==> src/rtl/frame_serializer_pkg.sv <==
// Shared widths and FSM state type for the frame serializer.
package frame_serializer_pkg;

  localparam int unsigned WORD_W  = 16;
  localparam int unsigned NUM_CH  = 8;
  localparam int unsigned FRAME_W = NUM_CH * WORD_W;

  typedef enum logic [1:0] {
    StIdle,
    StCapture,
    StSend
  } state_e;

endpackage

==> src/rtl/chan_mask_scan.sv <==
// Lowest-set-bit finder over a channel mask; also flags any-set and exactly-one-set.
module chan_mask_scan #(
  parameter int unsigned NUM_CH = 8
) (
  input  logic [NUM_CH-1:0] mask,
  output logic [2:0]        index,
  output logic              any,
  output logic              single
);

  // Scan downward so the lowest set bit is the last writer.
  always_comb begin
    index = '0;
    for (int i = int'(NUM_CH) - 1; i >= 0; i--) begin
      if (mask[i]) index = 3'(i);
    end
  end

  assign any    = |mask;
  assign single = any && ((mask & (mask - NUM_CH'(1))) == '0);

endmodule

==> src/rtl/frame_serializer.sv <==
// Pops one frame from a look-ahead FIFO and streams its selected words, lowest channel first.
module frame_serializer #(
  parameter int unsigned WORD_W      = frame_serializer_pkg::WORD_W,
  parameter int unsigned NUM_CH      = frame_serializer_pkg::NUM_CH,
  parameter int unsigned POP_HOLDOFF = 4
) (
  input  logic                     read_clk,
  input  logic                     reset_n,
  input  logic                     enable,
  input  logic [NUM_CH-1:0]        chan_mask,
  input  logic                     fifo_ready,
  input  logic [NUM_CH*WORD_W-1:0] frame_data_in,
  output logic                     frame_pop,
  output logic [WORD_W-1:0]        m_data,
  output logic [2:0]               m_chan,
  output logic                     m_valid,
  input  logic                     m_ready,
  output logic                     m_last,
  output logic                     busy,
  output logic [15:0]              frame_count
);
  import frame_serializer_pkg::*;

  localparam int unsigned HoldW = (POP_HOLDOFF > 0) ? $clog2(POP_HOLDOFF + 1) : 1;

  state_e                     state;
  logic [NUM_CH*WORD_W-1:0]   frame_reg;
  logic [NUM_CH*WORD_W-1:0]   frame_sel;
  logic [NUM_CH-1:0]          mask_reg;
  logic [NUM_CH-1:0]          mask_nxt;
  logic [HoldW-1:0]           holdoff_cnt;
  logic [2:0]                 scan_index;
  logic                       scan_any;
  logic                       scan_single;
  logic                       accept;

  assign accept = m_valid && m_ready;
  assign busy   = (state != StIdle);

  // Mask/frame as they will be after this edge; the scan of it yields the next word to present.
  always_comb begin
    mask_nxt  = mask_reg;
    frame_sel = frame_reg;
    if (state == StCapture) begin
      mask_nxt  = chan_mask;
      frame_sel = frame_data_in;
    end else if (accept) begin
      mask_nxt = mask_reg & ~(NUM_CH'(1) << m_chan);
    end
  end

  chan_mask_scan #(
    .NUM_CH (NUM_CH)
  ) u_scan (
    .mask   (mask_nxt),
    .index  (scan_index),
    .any    (scan_any),
    .single (scan_single)
  );

  always_ff @(posedge read_clk) begin
    if (!reset_n) begin
      state       <= StIdle;
      frame_pop   <= 1'b0;
      m_valid     <= 1'b0;
      m_last      <= 1'b0;
      m_data      <= '0;
      m_chan      <= '0;
      frame_reg   <= '0;
      mask_reg    <= '0;
      holdoff_cnt <= '0;
      frame_count <= '0;
    end else begin
      frame_pop <= 1'b0;
      if (holdoff_cnt != '0) holdoff_cnt <= holdoff_cnt - HoldW'(1);
      case (state)
        StIdle: begin
          if (enable && fifo_ready && (holdoff_cnt == '0)) begin
            state     <= StCapture;
            frame_pop <= 1'b1;
          end
        end
        StCapture: begin
          frame_reg   <= frame_data_in;
          mask_reg    <= chan_mask;
          holdoff_cnt <= HoldW'(POP_HOLDOFF);
          frame_count <= frame_count + 16'd1;
          if (scan_any) begin
            state   <= StSend;
            m_valid <= 1'b1;
            m_data  <= frame_sel[WORD_W*32'(scan_index) +: WORD_W];
            m_chan  <= scan_index;
            m_last  <= scan_single;
          end else begin
            state <= StIdle;
          end
        end
        StSend: begin
          if (accept) begin
            mask_reg <= mask_nxt;
            if (scan_any) begin
              m_data <= frame_sel[WORD_W*32'(scan_index) +: WORD_W];
              m_chan <= scan_index;
              m_last <= scan_single;
            end else begin
              state   <= StIdle;
              m_valid <= 1'b0;
              m_last  <= 1'b0;
            end
          end
        end
        default: state <= StIdle;
      endcase
    end
  end

endmodule

==> config.mk <==
export PLATFORM = asap7
export DESIGN_NAME = frame_serializer
export DESIGN_NICKNAME = d
export VERILOG_FILES = /design/src/rtl/frame_serializer_pkg.sv /design/src/rtl/chan_mask_scan.sv /design/src/rtl/frame_serializer.sv
export SDC_FILE = /design/constraint.sdc
export NUM_CORES = 1
export LEC_CHECK = 0
export ABC_AREA = 1
export BUFFER_PORTS_ARGS = -buffer_cell BUFx4_ASAP7_75t_R
export CORE_ASPECT_RATIO = 1.75
export CORE_UTILIZATION = 35
export CORNER = WC
export DETAILED_ROUTE_END_ITERATION = 16
export PLACE_DENSITY = 0.66
export SLEW_MARGIN = 20
export SYNTH_ARGS = -nofsm -noshare
export SYNTH_HDL_FRONTEND = slang
export SYNTH_SLANG_ARGS = --single-unit
==> constraint.sdc <==
# times in ps, capacitances in fF
create_clock -name read_clk -period 670 [get_ports read_clk]
set_input_delay 100.5 -clock read_clk [delete_from_list [all_inputs] [get_ports read_clk]]
set_output_delay 100.5 -clock read_clk [all_outputs]
set_load 1 [all_outputs]
==> asap7_excerpts/config.mk <==
# Some lines of asap7/config.mk
# A value set with ?= is a default, which the design's own settings replace.
export DONT_USE_CELLS          = *x1p*_ASAP7* *xp*_ASAP7*
export DONT_USE_CELLS          += SDF* ICG*
export PLACE_DENSITY ?= 0.60
export MIN_ROUTING_LAYER       ?= M2
export MIN_CLK_ROUTING_LAYER   ?= M4
export MAX_ROUTING_LAYER       ?= M7
==> asap7_excerpts/tech.lef <==
# Some lines of asap7/lef/asap7_tech_1x_201209.lef
LAYER M1
  TYPE ROUTING ;
  DIRECTION VERTICAL ;
  PITCH 0.036 ;
  WIDTH 0.018 ;
END M1
LAYER M2
  TYPE ROUTING ;
  DIRECTION HORIZONTAL ;
  WIDTH 0.018 ;
  PITCH 0.045 0.036 ;
END M2
LAYER M3
  TYPE ROUTING ;
  DIRECTION VERTICAL ;
  PITCH 0.036 ;
  WIDTH 0.018 ;
END M3
LAYER M4
  TYPE ROUTING ;
  DIRECTION HORIZONTAL ;
  PITCH 0.048 ;
  WIDTH 0.024 ;
END M4
LAYER M5
  TYPE ROUTING ;
  DIRECTION VERTICAL ;
  PITCH 0.048 ;
  WIDTH 0.024 ;
END M5
LAYER M6
  TYPE ROUTING ;
  DIRECTION HORIZONTAL ;
  PITCH 0.064 ;
  WIDTH 0.032 ;
END M6
LAYER M7
  TYPE ROUTING ;
  DIRECTION VERTICAL ;
  PITCH 0.064 ;
  WIDTH 0.032 ;
  TYPE ROUTING ;
  DIRECTION VERTICAL ;
END M7
# Some lines of asap7/lef/asap7sc7p5t_28_R_1x_220121a.lef
SITE asap7sc7p5t
  CLASS CORE ;
  SIZE 0.054 BY 0.270 ;
END asap7sc7p5t
==> asap7_excerpts/setRC.tcl <==
# Some lines of asap7/setRC.tcl
# kohm/um and fF/um, for estimates until the routed wires are extracted.
set_layer_rc -layer M2 -resistance 4.62311E-02 -capacitance 1.84542E-01
set_layer_rc -layer M3 -resistance 3.63251E-02 -capacitance 1.53955E-01
set_layer_rc -layer M4 -resistance 2.03083E-02 -capacitance 1.89434E-01
set_layer_rc -layer M5 -resistance 1.93005E-02 -capacitance 1.71593E-01
set_layer_rc -layer M6 -resistance 1.18619E-02 -capacitance 1.76146E-01
set_layer_rc -layer M7 -resistance 1.25311E-02 -capacitance 1.47030E-01
set_wire_rc -signal -resistance 3.23151E-02 -capacitance 1.73323E-01
set_wire_rc -clock -resistance 5.13971E-02 -capacitance 1.44549E-01
==> asap7_excerpts/cells.lib <==
/* Parts of the Liberty data used for synthesis and timing (excerpt, values as in the source). It
   holds, for a selection of cell families, the type with the most total area after synthesis (run
   1). Some cells of the worst setup path after layout (run 1) are included. Delay tables are given
   for some arcs of that path, cut to the rows and columns near its slews and loads. The other
   tables are samples, cut to their first index points. All files have the units and conditions of
   the first. Everything else is left out. */
/* asap7/lib/NLDM/asap7sc7p5t_AO_RVT_SS_nldm_211120.lib.gz */
library (asap7sc7p5t_AO_RVT_SS_nldm_211120) {
  delay_model : table_lookup;
  capacitive_load_unit (1,ff);
  leakage_power_unit : "1pW";
  time_unit : "1ps";
  voltage_unit : "1V";
  nom_temperature : 100;
  nom_voltage : 0.63;
  operating_conditions (PVT_0P63V_100C) {
    process : 1;
    temperature : 100;
    voltage : 0.63;
  }
  lu_table_template (delay_template_7x7_x1) {
    variable_1 : input_net_transition;
    variable_2 : total_output_net_capacitance;
  }
  cell (AOI21x1_ASAP7_75t_R) {
    area : 0.11664;
    pin (Y) {
      direction : output;
      function : "(!A1 * !B) + (!A2 * !B)";
      max_capacitance : 23.04;
      timing () {
        related_pin : "A1";
        timing_sense : negative_unate;
        timing_type : combinational;
        cell_rise (delay_template_7x7_x1) {
          index_1 ("10, 20, 40");
          index_2 ("0.36, 0.72, 1.44");
          values ( \
            "13.2334, 15.7095, 20.5111", \
            "15.4834, 18.0804, 22.9073", \
            "18.338, 21.5428, 27.2015" \
          );
        }
      }
    }
    pin (A1) {
      direction : input;
      capacitance : 1.02945;
    }
    pin (A2) {
      direction : input;
      capacitance : 0.885352;
    }
    pin (B) {
      direction : input;
      capacitance : 1.06635;
    }
  }
}
/* asap7/lib/NLDM/asap7sc7p5t_INVBUF_RVT_SS_nldm_220122.lib.gz */
library (asap7sc7p5t_INVBUF_RVT_SS_nldm_211120) {
  lu_table_template (delay_template_7x7_x1) {
    variable_1 : input_net_transition;
    variable_2 : total_output_net_capacitance;
  }
  cell (BUFx5_ASAP7_75t_R) {
    area : 0.11664;
    pin (Y) {
      direction : output;
      function : "A";
      max_capacitance : 184.32;
      timing () {
        related_pin : "A";
        timing_sense : positive_unate;
        timing_type : combinational;
        cell_fall (delay_template_7x7_x1) {
          index_1 ("20, 40, 80");
          index_2 ("23.04, 46.08");
          values ( \
            "62.7509, 85.7981", \
            "70.1283, 93.1997", \
            "83.3676, 106.416" \
          );
        }
      }
    }
    pin (A) {
      direction : input;
      capacitance : 0.587514;
    }
  }
  cell (INVx5_ASAP7_75t_R) {
    area : 0.10206;
    pin (Y) {
      direction : output;
      function : "!A";
      max_capacitance : 184.32;
      timing () {
        related_pin : "A";
        timing_sense : negative_unate;
        timing_type : combinational;
        cell_fall (delay_template_7x7_x1) {
          index_1 ("40, 80, 160");
          index_2 ("2.88, 5.76, 11.52, 23.04");
          values ( \
            "15.9376, 21.0654, 28.5784, 40.265", \
            "21.3861, 28.4184, 39.0966, 54.4237", \
            "28.6579, 38.5267, 53.4455, 75.5288" \
          );
        }
      }
    }
    pin (A) {
      direction : input;
      capacitance : 2.69779;
    }
  }
}
/* asap7/lib/NLDM/asap7sc7p5t_OA_RVT_SS_nldm_211120.lib.gz */
library (asap7sc7p5t_OA_RVT_SS_nldm_211120) {
  lu_table_template (delay_template_7x7_x1) {
    variable_1 : input_net_transition;
    variable_2 : total_output_net_capacitance;
  }
  cell (OAI21x1_ASAP7_75t_R) {
    area : 0.11664;
    pin (Y) {
      direction : output;
      function : "(!A1 * !A2) + (!B)";
      max_capacitance : 46.08;
      timing () {
        related_pin : "A1";
        timing_sense : negative_unate;
        timing_type : combinational;
        cell_fall (delay_template_7x7_x1) {
          index_1 ("10, 20, 40");
          index_2 ("0.72, 1.44, 2.88");
          values ( \
            "12.0554, 15.3365, 21.7456", \
            "14.4147, 17.9204, 24.3574", \
            "17.9391, 22.0894, 29.4123" \
          );
        }
      }
    }
    pin (A1) {
      direction : input;
      capacitance : 1.02824;
    }
    pin (A2) {
      direction : input;
      capacitance : 0.874367;
    }
    pin (B) {
      direction : input;
      capacitance : 1.16756;
    }
  }
}
/* asap7/lib/NLDM/asap7sc7p5t_SEQ_RVT_SS_nldm_220123.lib */
library (asap7sc7p5t_SEQ_RVT_SS_nldm_220123) {
  lu_table_template (delay_template_7x7) {
    variable_1 : input_net_transition;
    variable_2 : total_output_net_capacitance;
  }
  power_lut_template (passive_power_template_7x1) {
    variable_1 : input_transition_time;
  }
  cell (DFFHQNx1_ASAP7_75t_R) {
    area : 0.2916;
    leakage_power () {
      value : 3148.24;
    }
    pin (QN) {
      direction : output;
      function : "IQN";
      max_capacitance : 46.08;
      timing () {
        related_pin : "CLK";
        timing_sense : non_unate;
        timing_type : rising_edge;
        cell_rise (delay_template_7x7) {
          index_1 ("20, 40");
          index_2 ("1.44, 2.88, 5.76");
          values ( \
            "82.0118, 94.5251, 115.641", \
            "88.81, 101.323, 122.435" \
          );
        }
      }
    }
    pin (CLK) {
      direction : input;
      capacitance : 0.446638;
      internal_power () {
        when : "(!D * !QN)";
        fall_power (passive_power_template_7x1) {
          index_1 ("5, 10");
          values ( \
            "0.451302, 0.449199" \
          );
        }
      }
    }
    pin (D) {
      direction : input;
      capacitance : 0.524726;
    }
    ff (IQN,IQNN) {
      clocked_on : "CLK";
      next_state : "!D";
    }
  }
}
/* asap7/lib/NLDM/asap7sc7p5t_SIMPLE_RVT_SS_nldm_211120.lib.gz */
library (asap7sc7p5t_SIMPLE_RVT_SS_nldm_211120) {
  lu_table_template (delay_template_7x7_x1) {
    variable_1 : input_net_transition;
    variable_2 : total_output_net_capacitance;
  }
  power_lut_template (power_template_7x7_x1) {
    variable_1 : input_transition_time;
    variable_2 : total_output_net_capacitance;
  }
  cell (NAND2x1_ASAP7_75t_R) {
    area : 0.08748;
    leakage_power () {
      value : 1019.9;
    }
    pin (Y) {
      direction : output;
      function : "(!A) + (!B)";
      max_capacitance : 46.08;
    }
    pin (A) {
      direction : input;
      capacitance : 0.924899;
    }
    pin (B) {
      direction : input;
      capacitance : 0.924444;
    }
  }
  cell (NOR2x1_ASAP7_75t_R) {
    area : 0.08748;
    leakage_power () {
      value : 1352.53;
    }
    pin (Y) {
      direction : output;
      function : "(!A * !B)";
      max_capacitance : 46.08;
      internal_power () {
        related_pin : "B";
        rise_power (power_template_7x7_x1) {
          index_1 ("5, 10");
          index_2 ("0.72, 1.44");
          values ( \
            "0.179063, 0.181669", \
            "0.174262, 0.177388" \
          );
        }
      }
    }
    pin (A) {
      direction : input;
      capacitance : 0.940205;
    }
    pin (B) {
      direction : input;
      capacitance : 0.955654;
    }
  }
  cell (NOR2x2_ASAP7_75t_R) {
    area : 0.1458;
    pin (Y) {
      direction : output;
      function : "(!A * !B)";
      max_capacitance : 92.16;
      timing () {
        related_pin : "B";
        timing_sense : negative_unate;
        timing_type : combinational;
        cell_rise (delay_template_7x7_x1) {
          index_1 ("10, 20, 40");
          index_2 ("5.76, 11.52, 23.04");
          values ( \
            "27.926, 46.3576, 82.9721", \
            "30.8185, 49.2726, 85.8668", \
            "37.1449, 55.6709, 92.3044" \
          );
        }
      }
    }
    pin (A) {
      direction : input;
      capacitance : 1.81013;
    }
    pin (B) {
      direction : input;
      capacitance : 1.92722;
    }
  }
}
### The excerpt's cells in the synthesized netlist (run 1)

Instances and area
* DFFHQNx1: number 179, area of all instances 52.196 sq um
* NOR2x1: number 249, area of all instances 21.783 sq um
* NAND2x1: number 140, area of all instances 12.247 sq um
* AOI21x1: number 73, area of all instances 8.515 sq um
* OAI21x1: number 68, area of all instances 7.932 sq um
* NOR2x2: number 3, area of all instances 0.437 sq um
* INVx5: number 1, area of all instances 0.102 sq um
* other types (25): number 463, area of all instances 38.637 sq um
* total: number 1176, area of all instances 141.849 sq um

### Slew, load and delay along the final worst setup path (run 1)

Extracted parasitics: loads include the wires, and delays are computed at the effective capacitance, not at the whole load.

* kind: reg-to-reg
* launch clock arrival: 114.8 ps

Arc by arc
* DFFHQNx1: timing arc CLK->QN, edges rise->rise, wire delay to the input 0.0 ps, input transition 20.1 ps, load 3.26 fF, arc delay 97.3 ps
* INVx5: timing arc A->Y, edges rise->fall, wire delay to the input 0.1 ps, input transition 64.6 ps, load 6.93 fF, arc delay 27.2 ps
* NOR2x2: timing arc B->Y, edges fall->rise, wire delay to the input 0.9 ps, input transition 30.7 ps, load 17.79 fF, arc delay 70.2 ps
* NOR2x1: timing arc B->Y, edges rise->fall, wire delay to the input 5.0 ps, input transition 143.1 ps, load 2.68 fF, arc delay 58.3 ps
* INVx1: timing arc A->Y, edges fall->rise, wire delay to the input 0.1 ps, input transition 60.9 ps, load 1.17 fF, arc delay 28.6 ps
* OAI21x1: timing arc A1->Y, edges rise->fall, wire delay to the input 0.2 ps, input transition 33.8 ps, load 2.55 fF, arc delay 26.1 ps
* NAND2x1: timing arc B->Y, edges fall->rise, wire delay to the input 0.2 ps, input transition 35.4 ps, load 0.97 fF, arc delay 23.9 ps
* AOI21x1: timing arc A2->Y, edges rise->fall, wire delay to the input 0.1 ps, input transition 32.4 ps, load 1.06 fF, arc delay 18.9 ps
* OAI21x1: timing arc A2->Y, edges fall->rise, wire delay to the input 0.1 ps, input transition 35.7 ps, load 0.94 fF, arc delay 23.7 ps
* AOI21x1: timing arc A2->Y, edges rise->fall, wire delay to the input 0.1 ps, input transition 28.7 ps, load 2.17 fF, arc delay 23.3 ps
* BUFx5: timing arc A->Y, edges fall->fall, wire delay to the input 0.2 ps, input transition 40.1 ps, load 31.93 fF, arc delay 67.7 ps
* NAND2x1: timing arc B->Y, edges fall->rise, wire delay to the input 22.3 ps, input transition 107.9 ps, load 0.97 fF, arc delay 37.8 ps
* AND3x1: timing arc B->Y, edges rise->rise, wire delay to the input 0.1 ps, input transition 42.8 ps, load 1.07 fF, arc delay 45.4 ps
* OAI21x1: timing arc A2->Y, edges rise->fall, wire delay to the input 0.1 ps, input transition 26.5 ps, load 1.21 fF, arc delay 18.6 ps
* AOI21x1: timing arc A1->Y, edges fall->rise, wire delay to the input 0.1 ps, input transition 34.1 ps, load 0.69 fF, arc delay 20.2 ps

* data arrival time: 731.5 ps
* data required time: 756.8 ps
* slack: 25.3 ps

==> qor.csv, run 1 <==
metric;value;unit
drt pass-1 iters;4;
postcts setup bufs;0;
H-tree depth;4;
slowest stage cell, crit path;DFFHQNx1;
Core ar.;401.5;um^2
clock sink count;179;
Via-to-Cell Ratio;6.448;
register bit total from synthesis;179;
GRT Overall Usage;8.191;%
hpwl dp;2.617;mm
Initial Utilization;35.33;%
top_reg_cell synth;DFFHQNx1;
Final Cycle Share;96.22;%
Yosys cell types;32;
area delta synth->final;21.45;%
CP arrival;731;ps
DP Cell Count;1511;
Worst-Margin Slew;241.6;ps
Startpoint Class;flip-flop;
layout cell share with drive strength beyond 1;29.53;%
Buffers on Ports;179;
register area;52.20;um^2
status;finished clean;
most frequent cells in the layout;249 x NOR2x1, 179 x DFFHQNx1, 179 x BUFx4;
hold_buf cts;0;
delay of the slowest cell on the worst path;97;ps
async set-or-reset flop fraction in the synthesized netlist;0;%
hold_sp;enable;
clock-pin slew on the worst setup and hold paths;20;ps
most common cell after layout, fill and taps aside;NOR2x1;
Via Count;9975;
Largest register FFs;128;
Worst R2R End;m_data[14]$_SDFFE_PN0P_;
M3 routed WL;1.566;mm
maximum VDD drop;2.339;mV
static leakage;2.363;uW
Post-Route Setup TNS;0;ps
Nets;1479;
Critical Path Sink Type;flip-flop;
syn_nets;1317;
worst r2r src;state[1]$_SDFFE_PN0P_;
synthesized area per cell;0.1206;um^2
worst reg2reg path depth;14;
RSZ-0062 raised after global routing;no;
Wirelength per Cell;2.144;um
first-pass GRT wire length;5.081;mm
WL M2;1.359;mm
Clock Path Buffers;2;
clock root cell;BUFx8;
multi-input combinational cell area;78.98;um^2
placer's final routability congestion estimate;0.5686;
reg2reg setup slack;25;ps
CP Max Fanout;29;
chip width;17.22;um
DRC Markers;0;
DR WL M4;242;um
Starting DRT DRC Count;206;
Fillers;1985;
endpoints failing setup;0;
DRT Wirelength;3.317;mm
TritonCTS clock tree;done;
Final min period;644.7;ps
Synth Instances;1176;
Max-Cap Viols;0;
Worst-Skew Late Latency;116;ps
cell count of the worst hold path;2;
num ports;180;
final cell count without fillers;1547;
mapped cell area;141.8;um^2
total grt overflow;0;
Clock Skew;9.521;ps
Req. time, crit path;757;ps
Rows;98;
Routed Antenna Nets;0;
Hold WC Path Type;in2reg;
Power Density;5508;nW/um^2
Power Total;949.0;uW
cells along the critical path;INVx5 > NOR2x2 > NOR2x1 > INVx1 > OAI21x1 > NAND2x1 > AOI21x1 > OAI21x1 > AOI21x1 > BUFx5 > NAND2x1 > AND3x1 > OAI21x1 > AOI21x1;
FMAX;1551;MHz
Crit Path Category;reg2reg;
Num CTS Buffers;17;
Worst slew margin;24.51;%
hold path endpoint;frame_pop$_SDFF_PN0_;
Syn. warnings;1;
largest net degree at the start of global routing;74;
vias in the first global route;9477;
Die ar.;493.0;um^2
Die Y;28.63;um
sequential share of the synthesized area;36.80;%
diode count;0;
fin. max-slew vios;0;
# resized after CTS;0;
Final Hold Viols;0;
## logic make-up (layout without fill, tap and decap cells)
family / count (synthesis) / in the layout / synth area share, %
and+or+nand+nor: 504 / 504 / 31.63
buffers and inverters: 167 / 342 / 7.524
AOI/OAI and AO/OA: 325 / 325 / 23.94
xor gates and xnor gates: 1 / 1 / 0.1131
DFF: 179 / 179 / 36.80
## cells in the mapped netlist, types with 8 or more instances
cell	count	share of area (%)
AOI21x1	73	6.0
DFFHQNx1	179	37
BUFx3	11	0.68
OA21x2	67	4.8
AO21x1	105	6.5
BUFx2	57	2.9
NAND2x1	140	8.6
OAI21x1	68	5.6
INVx1	80	2.5
AND2x2	61	3.8
AND3x1	33	2.0
AO32x1	8	0.66
BUFx6f	8	0.82
NOR2x1	249	15
## routing by layer
metal | up-vias | global-route usage [%] | share of wire (%)
M5 | 0 | 3.183 | 4.5
M1 | 4101 | - | -
M3 | 461 | 15.85 | 47
M7 | - | 0 | 0
M2 | 5307 | 18.59 | 41
M6 | 0 | 0 | 0
M4 | 106 | 2.546 | 7.3
## worst max-delay path, delay by kind of cell (launching register included)
| family | cells | cell delay (ps) |
|---|---|---|
| and+or+nand+nor | 5 | 236 |
| AOI/OAI and AO/OA | 6 | 131 |
| buffers and inverters | 3 | 123 |
| DFF | 1 | 97 |
## how the worst max path moves through the flow
stage                                from                 endpoint
floorplan                         m_ready  m_data[10]$_SDFFE_PN0P_
global placement    state[1]$_SDFFE_PN0P_  m_data[14]$_SDFFE_PN0P_
detailed placement  state[1]$_SDFFE_PN0P_   m_data[7]$_SDFFE_PN0P_
CTS                 state[1]$_SDFFE_PN0P_  m_data[11]$_SDFFE_PN0P_
global route        state[1]$_SDFFE_PN0P_  m_data[14]$_SDFFE_PN0P_
finish              state[1]$_SDFFE_PN0P_  m_data[14]$_SDFFE_PN0P_
## metrics by stage
stage | setup slack (ps) | util, % | instance area, um^2 | hold slack [ps]
2_1_floorplan | 124.6 | - | 141.8 | 82.26
3_3_place_gp | 47.82 | 40.68 | 163.3 | 88.07
3_5_place_dp | 45.71 | 40.68 | 163.3 | 86.41
4_1_cts | 38.81 | 42.69 | 171.4 | 28.18
5_1_grt | 3.893 | 42.91 | 172.3 | 26.11
6_report | 25.32 | 42.91 | 172.3 | 31.44
## final cells by class
class	instances	share of cell area, %
multi-input combinational	830	45.84
clock inverter	6	0.4824
timing repair buffer	222	13.46
sequential	179	30.30
inverter	88	2.395
clock buffer	26	4.198
tap	196	3.318
## where the power goes
| part | switching (uW) | total (uW) | internal [uW] | leakage (uW) |
|---|---|---|---|---|
| Combinational | 211 | 360 | 147 | 1.74 |
| Sequential | 9.18 | 298 | 288 | 0.459 |
| Clock | 106 | 291 | 185 | 0.167 |
Note: power is estimated with default switching activity, not from simulation.
==> run 2, diff against run 1 <==
--- a/config.mk
+++ b/config.mk
@@ -6,7 +6,7 @@
 export NUM_CORES = 1
 export LEC_CHECK = 0
 export ABC_AREA = 1
-export BUFFER_PORTS_ARGS = -buffer_cell BUFx4_ASAP7_75t_R
+export BUFFER_PORTS_ARGS = -buffer_cell BUFx2_ASAP7_75t_R
 export CORE_ASPECT_RATIO = 1.75
 export CORE_UTILIZATION = 35
 export CORNER = WC
==> run 2 against run 1 <==
  * Global-route usage fell by 0.15 points
  * Sequential cell count did not move
  * Clock skew rose by 1.5 ps
  * Final cell count fell by 0.45%
  * Largest power group unchanged
  * Hold slack got worse by 12 ps
  * Critical path depth rose by 1
  * Highest routed layer unchanged
  * Via count rose by 0.54%
  * Count of clock-buffer cells in the layout fell by 3
  * First-iteration DRC count fell by 16%
  * Worst setup slack improved by 12 ps
==> qor.csv, run 2 (synthesis gave the netlist of run 1 again) <==
metric;value;unit
WL M2;1.336;mm
DR WL M4;249;um
TritonCTS clock tree;done;
Power Total;931.1;uW
Post-Route Setup TNS;0;ps
Startpoint Class;flip-flop;
Via-to-Cell Ratio;6.512;
Initial Utilization;35.33;%
Worst slew margin;24.19;%
H-tree depth;4;
total grt overflow;0;
Num CTS Buffers;17;
static leakage;2.163;uW
drt pass-1 iters;3;
Largest register FFs;128;
DRC Markers;0;
maximum VDD drop;2.369;mV
hold path endpoint;frame_pop$_SDFF_PN0_;
Max-Cap Viols;0;
Hold WC Path Type;in2reg;
hold_sp;enable;
Final Cycle Share;94.40;%
endpoints failing setup;0;
cell count of the worst hold path;2;
Power Density;5609;nW/um^2
hold_buf cts;0;
Clock Path Buffers;2;
final setup margin;37.51;ps
chip width;17.22;um
clock sink count;179;
RSZ-0062 raised after global routing;no;
Crit Path Category;reg2reg;
Req. time, crit path;754;ps
fin. max-slew vios;0;
first-pass GRT wire length;5.011;mm
largest net degree at the start of global routing;87;
Die Y;28.63;um
num ports;180;
placed cell areas;157.9;um^2
CP arrival;717;ps
Nets;1472;
hold slack;19.65;ps
DRT Wirelength;3.280;mm
Fillers;2055;
Final Hold Viols;0;
Die ar.;493.0;um^2
FMAX;1581;MHz
vias in the first global route;9295;
area delta synth->final;17.04;%
diode count;0;
DP Worst Slack;50.37;ps
Wirelength per Cell;2.130;um
most frequent cells in the layout;249 x NOR2x1, 190 x BUFx2, 179 x DFFHQNx1;
Buffers on Ports;179;
Starting DRT DRC Count;174;
Worst R2R End;m_data[13]$_SDFFE_PN0P_;
clock root cell;BUFx8;
Worst-Skew Late Latency;118;ps
Final min period;632.5;ps
worst reg2reg path depth;15;
worst r2r src;state[1]$_SDFFE_PN0P_;
Clock Skew;11.03;ps
# resized after CTS;0;
top sig layer;M5;
clock-pin slew on the worst setup and hold paths;20;ps
reg2reg setup slack;38;ps
placer's final routability congestion estimate;0.5819;
status;finished clean;
M3 routed WL;1.561;mm
most common cell after layout, fill and taps aside;NOR2x1;
CP Max Fanout;17;
postcts setup bufs;0;
cell area after layout;166.0;um^2
layout cell share with drive strength beyond 1;29.17;%
Via Count;10029;
Core ar.;401.5;um^2
Rows;98;
Routed Antenna Nets;0;
hpwl dp;2.581;mm
GRT Overall Usage;8.044;%
Worst-Margin Slew;242.6;ps
Critical Path Sink Type;flip-flop;
==> run 2: changes by cell type in the layout (fill, tap and decap cells not counted), moves of 2 or more <==
cell	previous run	this run
BUFx4	179	0
BUFx2	18	190
INVx6	0	4
INVx5	5	1
INVx3	3	5
BUFx4f	3	5
BUFx16f	18	16
==> run 2: worst max-delay path by stage <==
stage,startpoint,to
6_report,state[1]$_SDFFE_PN0P_,m_data[13]$_SDFFE_PN0P_
5_1_grt,state[1]$_SDFFE_PN0P_,m_data[13]$_SDFFE_PN0P_
4_1_cts,state[1]$_SDFFE_PN0P_,m_data[13]$_SDFFE_PN0P_
3_5_place_dp,state[1]$_SDFFE_PN0P_,m_data[13]$_SDFFE_PN0P_
3_3_place_gp,state[1]$_SDFFE_PN0P_,m_data[7]$_SDFFE_PN0P_
2_1_floorplan,m_ready,m_data[10]$_SDFFE_PN0P_
==> run 2: area by class of cell <==
class	count	area, um^2	area share (%)
clock buffers	23	6.736	4.057
flip-flops and latches	179	52.20	31.44
inverters	88	4.126	2.485
clock inverters	9	1.385	0.8343
repair buffers	215	16.88	10.17
multi-input cells	830	78.98	47.57
well taps	196	5.715	3.443
==> run 2: metal layers <==
metal | vias up | global-route usage, %
M1 | 4087 | -
M2 | 5402 | 18.32
M3 | 451 | 15.69
M4 | 89 | 2.570
M5 | 0 | 2.822
M6 | 0 | 0
M7 | - | 0
==> run 2: power breakdown <==
| group | total [uW] | switching (uW) | leakage, uW | internal, uW |
|---|---|---|---|---|
| Sequential | 298 | 9.20 | 0.459 | 288 |
| Clock | 286 | 110 | 0.163 | 175 |
| Combinational | 347 | 210 | 1.54 | 136 |
| Total | 931 | 329 | 2.16 | 600 |
==> run 2: through the flow <==
step           std cells  util (%)
2_1_floorplan       1176         -
4_1_cts             1540     41.35
3_5_place_dp        1508     39.33
5_1_grt             1540     41.35
6_report            1540     41.35
3_3_place_gp        1506     39.27
==> run 2: worst max-delay path: stages, from the launching register on <==
cell and delay (ps):
DFFHQNx1 97, INVx5 28, NOR2x2 68, NOR2x1 58, INVx1 28, OAI21x1 26, NAND2x1 24, AOI21x1 19
OAI21x1 24, AOI21x1 24, BUFx6f 49, BUFx6f 42, NAND2x1 17, AND3x1 42, OAI21x1 26, AOI21x1 21
==> run 3, diff against run 2 <==
--- a/config.mk
+++ b/config.mk
@@ -5,12 +5,12 @@
 export SDC_FILE = /design/constraint.sdc
 export NUM_CORES = 1
 export LEC_CHECK = 0
-export ABC_AREA = 1
 export BUFFER_PORTS_ARGS = -buffer_cell BUFx2_ASAP7_75t_R
 export CORE_ASPECT_RATIO = 1.75
 export CORE_UTILIZATION = 35
 export CORNER = WC
 export DETAILED_ROUTE_END_ITERATION = 16
+export MAX_ROUTING_LAYER = M5
 export PLACE_DENSITY = 0.66
 export SLEW_MARGIN = 20
 export SYNTH_ARGS = -nofsm -noshare
==> run 3 against run 2 <==
  * The run now ends with setup timing unresolved
  * Highest routed layer unchanged
  * Non-clock buffer count grew 9
  * Fmax shrank 6.8%
  * Final cell count shrank 4.4%
  * Clock skew grew 3.6 ps
  * Largest power group is now the clock network
  * Wire length grew 31%
  * Largest cell class unchanged
==> qor.csv, run 3 <==
metric;value;unit
diode count;0;
Num CTS Buffers;17;
first-pass GRT wire length;6.042;mm
TritonCTS clock tree;done;
Wirelength per Cell;2.912;um
Buffers on Ports;179;
fin. max-slew vios;0;
WL M2;1.505;mm
register bit total from synthesis;179;
most frequent cells in the layout;199 x BUFx2, 179 x DFFHQNx1, 118 x NAND2x1;
Die ar.;517.7;um^2
switching part of the total power;27.96;%
Final Hold Viols;0;
failing checks;setup timing;
num ports;180;
NetSw;221.3;uW
Syn. warnings;1;
DR WL M4;401;um
synthesized area per cell;0.1243;um^2
GRT Overall Usage;12.39;%
largest net degree at the start of global routing;96;
DP Cell Count;1430;
clock sink count;179;
mapped cell area;149.7;um^2
DP Worst Slack;-0.05762;ps
final setup margin;-8.280;ps
slowest stage cell, crit path;DFFHQNx1;
maximum VDD drop;2.276;mV
CP arrival;780;ps
H-tree depth;4;
Power Density;4704;nW/um^2
RSZ-0062 raised after global routing;yes;
Via Count;11506;
M3 routed WL;2.187;mm
total grt overflow;0;
Synth top cells by count;179 x DFFHQNx1, 175 x BUFx2, 118 x NAND2x1;
endpoints failing setup;10;
placer's final routability congestion estimate;0.6279;
most numerous cell in the Yosys netlist;DFFHQNx1;
Final min period;678.3;ps
Routed Antenna Nets;0;
Largest register FFs;128;
Worst-Margin Slew;237.7;ps
drt pass-1 iters;4;
Comb pwr share;26.0;%
Core ar.;425.6;um^2
area leader, netlist;DFFHQNx1;
Critical Path Sink Type;flip-flop;
Max-Cap Viols;0;
Synth Instances;1204;
Yosys cell types;36;
Starting DRT DRC Count;309;
cells along the critical path;OR2x2 > OR4x1 > AO32x1 > AOI21x1 > OR4x2 > BUFx16f > BUFx4f > AND3x1 > OA21x2 > OR4x1 > AO22x1;
Worst-Skew Late Latency;120;ps
DRC Markers;0;
most common cell after layout, fill and taps aside;BUFx2;
layout cell share with drive strength beyond 1;40.91;%
reg2reg setup slack;-8;ps
syn_nets;1345;
Clock Skew;14.61;ps
CP Max Fanout;41;
share of the synthesized area in the top cell type;34.87;%
Nets;1400;
Clock Path Buffers;2;
Final Cycle Share;101.2;%
area delta synth->final;12.39;%
Power Total;791.4;uW
hold slack;33.85;ps
clock network fraction of design power;38.6;%
Fillers;2059;
Rows;101;
Sequential Power Share;35.4;%
Req. time, crit path;772;ps
static leakage;2.270;uW
top_reg_cell synth;DFFHQNx1;
sequential share of the synthesized area;34.87;%
DRT Wirelength;4.290;mm
most common cell type on the critical path;OR4x1;
FMAX;1474;MHz
Worst slew margin;25.72;%
clock-pin slew on the worst setup and hold paths;21;ps
Hold WC Path Type;in2reg;
async set-or-reset flop fraction in the synthesized netlist;0;%
Post-Route Setup TNS;-41.78;ps
Via-to-Cell Ratio;7.811;
Power Internal;567.9;uW
status;finished with violations;
Crit Path Category;reg2reg;
final cell count without fillers;1473;
chip width;17.63;um
clock root cell;BUFx8;
delay of the slowest cell on the worst path;110;ps
Die Y;29.36;um
Startpoint Class;flip-flop;
hpwl dp;3.069;mm
Initial Utilization;35.18;%
Synth area leaders;DFFHQNx1 35%, BUFx2 8.5%, OA211x2 7.9%;
vias in the first global route;10250;
hold_buf cts;0;
[run 3: layer usage]
| metal | part of all wire, % | track usage (%) |
|---|---|---|
| M7 | 0 | - |
| M2 | 35 | 20.56 |
| M6 | 0 | - |
| M5 | 4.6 | 3.410 |
| M4 | 9.3 | 2.324 |
| M3 | 51 | 19.96 |
[run 3: stage by stage]
stage	util (%)	area [um^2]
detailed placement	37.06	157.7
floorplan	-	149.7
global placement	37.06	157.7
finish	39.54	168.3
global route	39.54	168.3
CTS	38.99	165.9
[run 3: final timing paths]
path,from,endpoint,cells past startpoint
worst max-delay path,m_valid$_SDFFE_PN0P_,m_data[14]$_SDFFE_PN0P_,11
worst min-delay path,frame_data_in[11],frame_reg[11]$_SDFF_PN0_,2
worst max register to register,m_valid$_SDFFE_PN0P_,m_data[14]$_SDFFE_PN0P_,11
worst min register to register,frame_reg[20]$_SDFF_PN0_,frame_reg[20]$_SDFF_PN0_,2
[run 3: worst max-delay path: cells and delay by family (launching register included)]
kind            cells  cell delay, ps
buf+inv             2              99
flops               1             110
simple gates        5             265
compound gates      4             161
[run 3: layout make-up]
cell class / count / area (um^2) / area share (%)
inverters: 66 / 2.989 / 1.776
flip-flops and latches: 179 / 52.20 / 31.02
multi-input cells: 771 / 80.42 / 47.80
clock buffers: 29 / 8.034 / 4.775
clock inverters: 2 / 0.1750 / 0.1040
repair buffers: 224 / 18.55 / 11.02
well taps: 202 / 5.890 / 3.501
[run 3: cells by family after synthesis]
group | count (synthesis) | synth area share [%]
AO/OA/AOI/OAI | 373 | 29.60
XOR/XNOR | 3 | 0.3311
buffers and inverters | 255 | 11.48
flip-flops | 179 | 34.87
AND/OR/NAND/NOR | 394 | 23.72
[run 3: repair_timing]
action,CTS,global route
setup buffers,0,4
setup endpoints to repair,0,16
endpoints found under the hold margin,0,0
resized for setup,0,32
[run 3: power by group through the flow]
| stage | Clock [uW] | Combinational, uW | Sequential [uW] |
|---|---|---|---|
| 3_3_place_gp | 0 | 194 | 288 |
| 3_5_place_dp | 0 | 194 | 288 |
| 6_report | 305 | 206 | 280 |
| 5_1_grt | 315 | 213 | 281 |
| 4_1_cts | 308 | 195 | 280 |
| 2_1_floorplan | 0 | 164 | 286 |
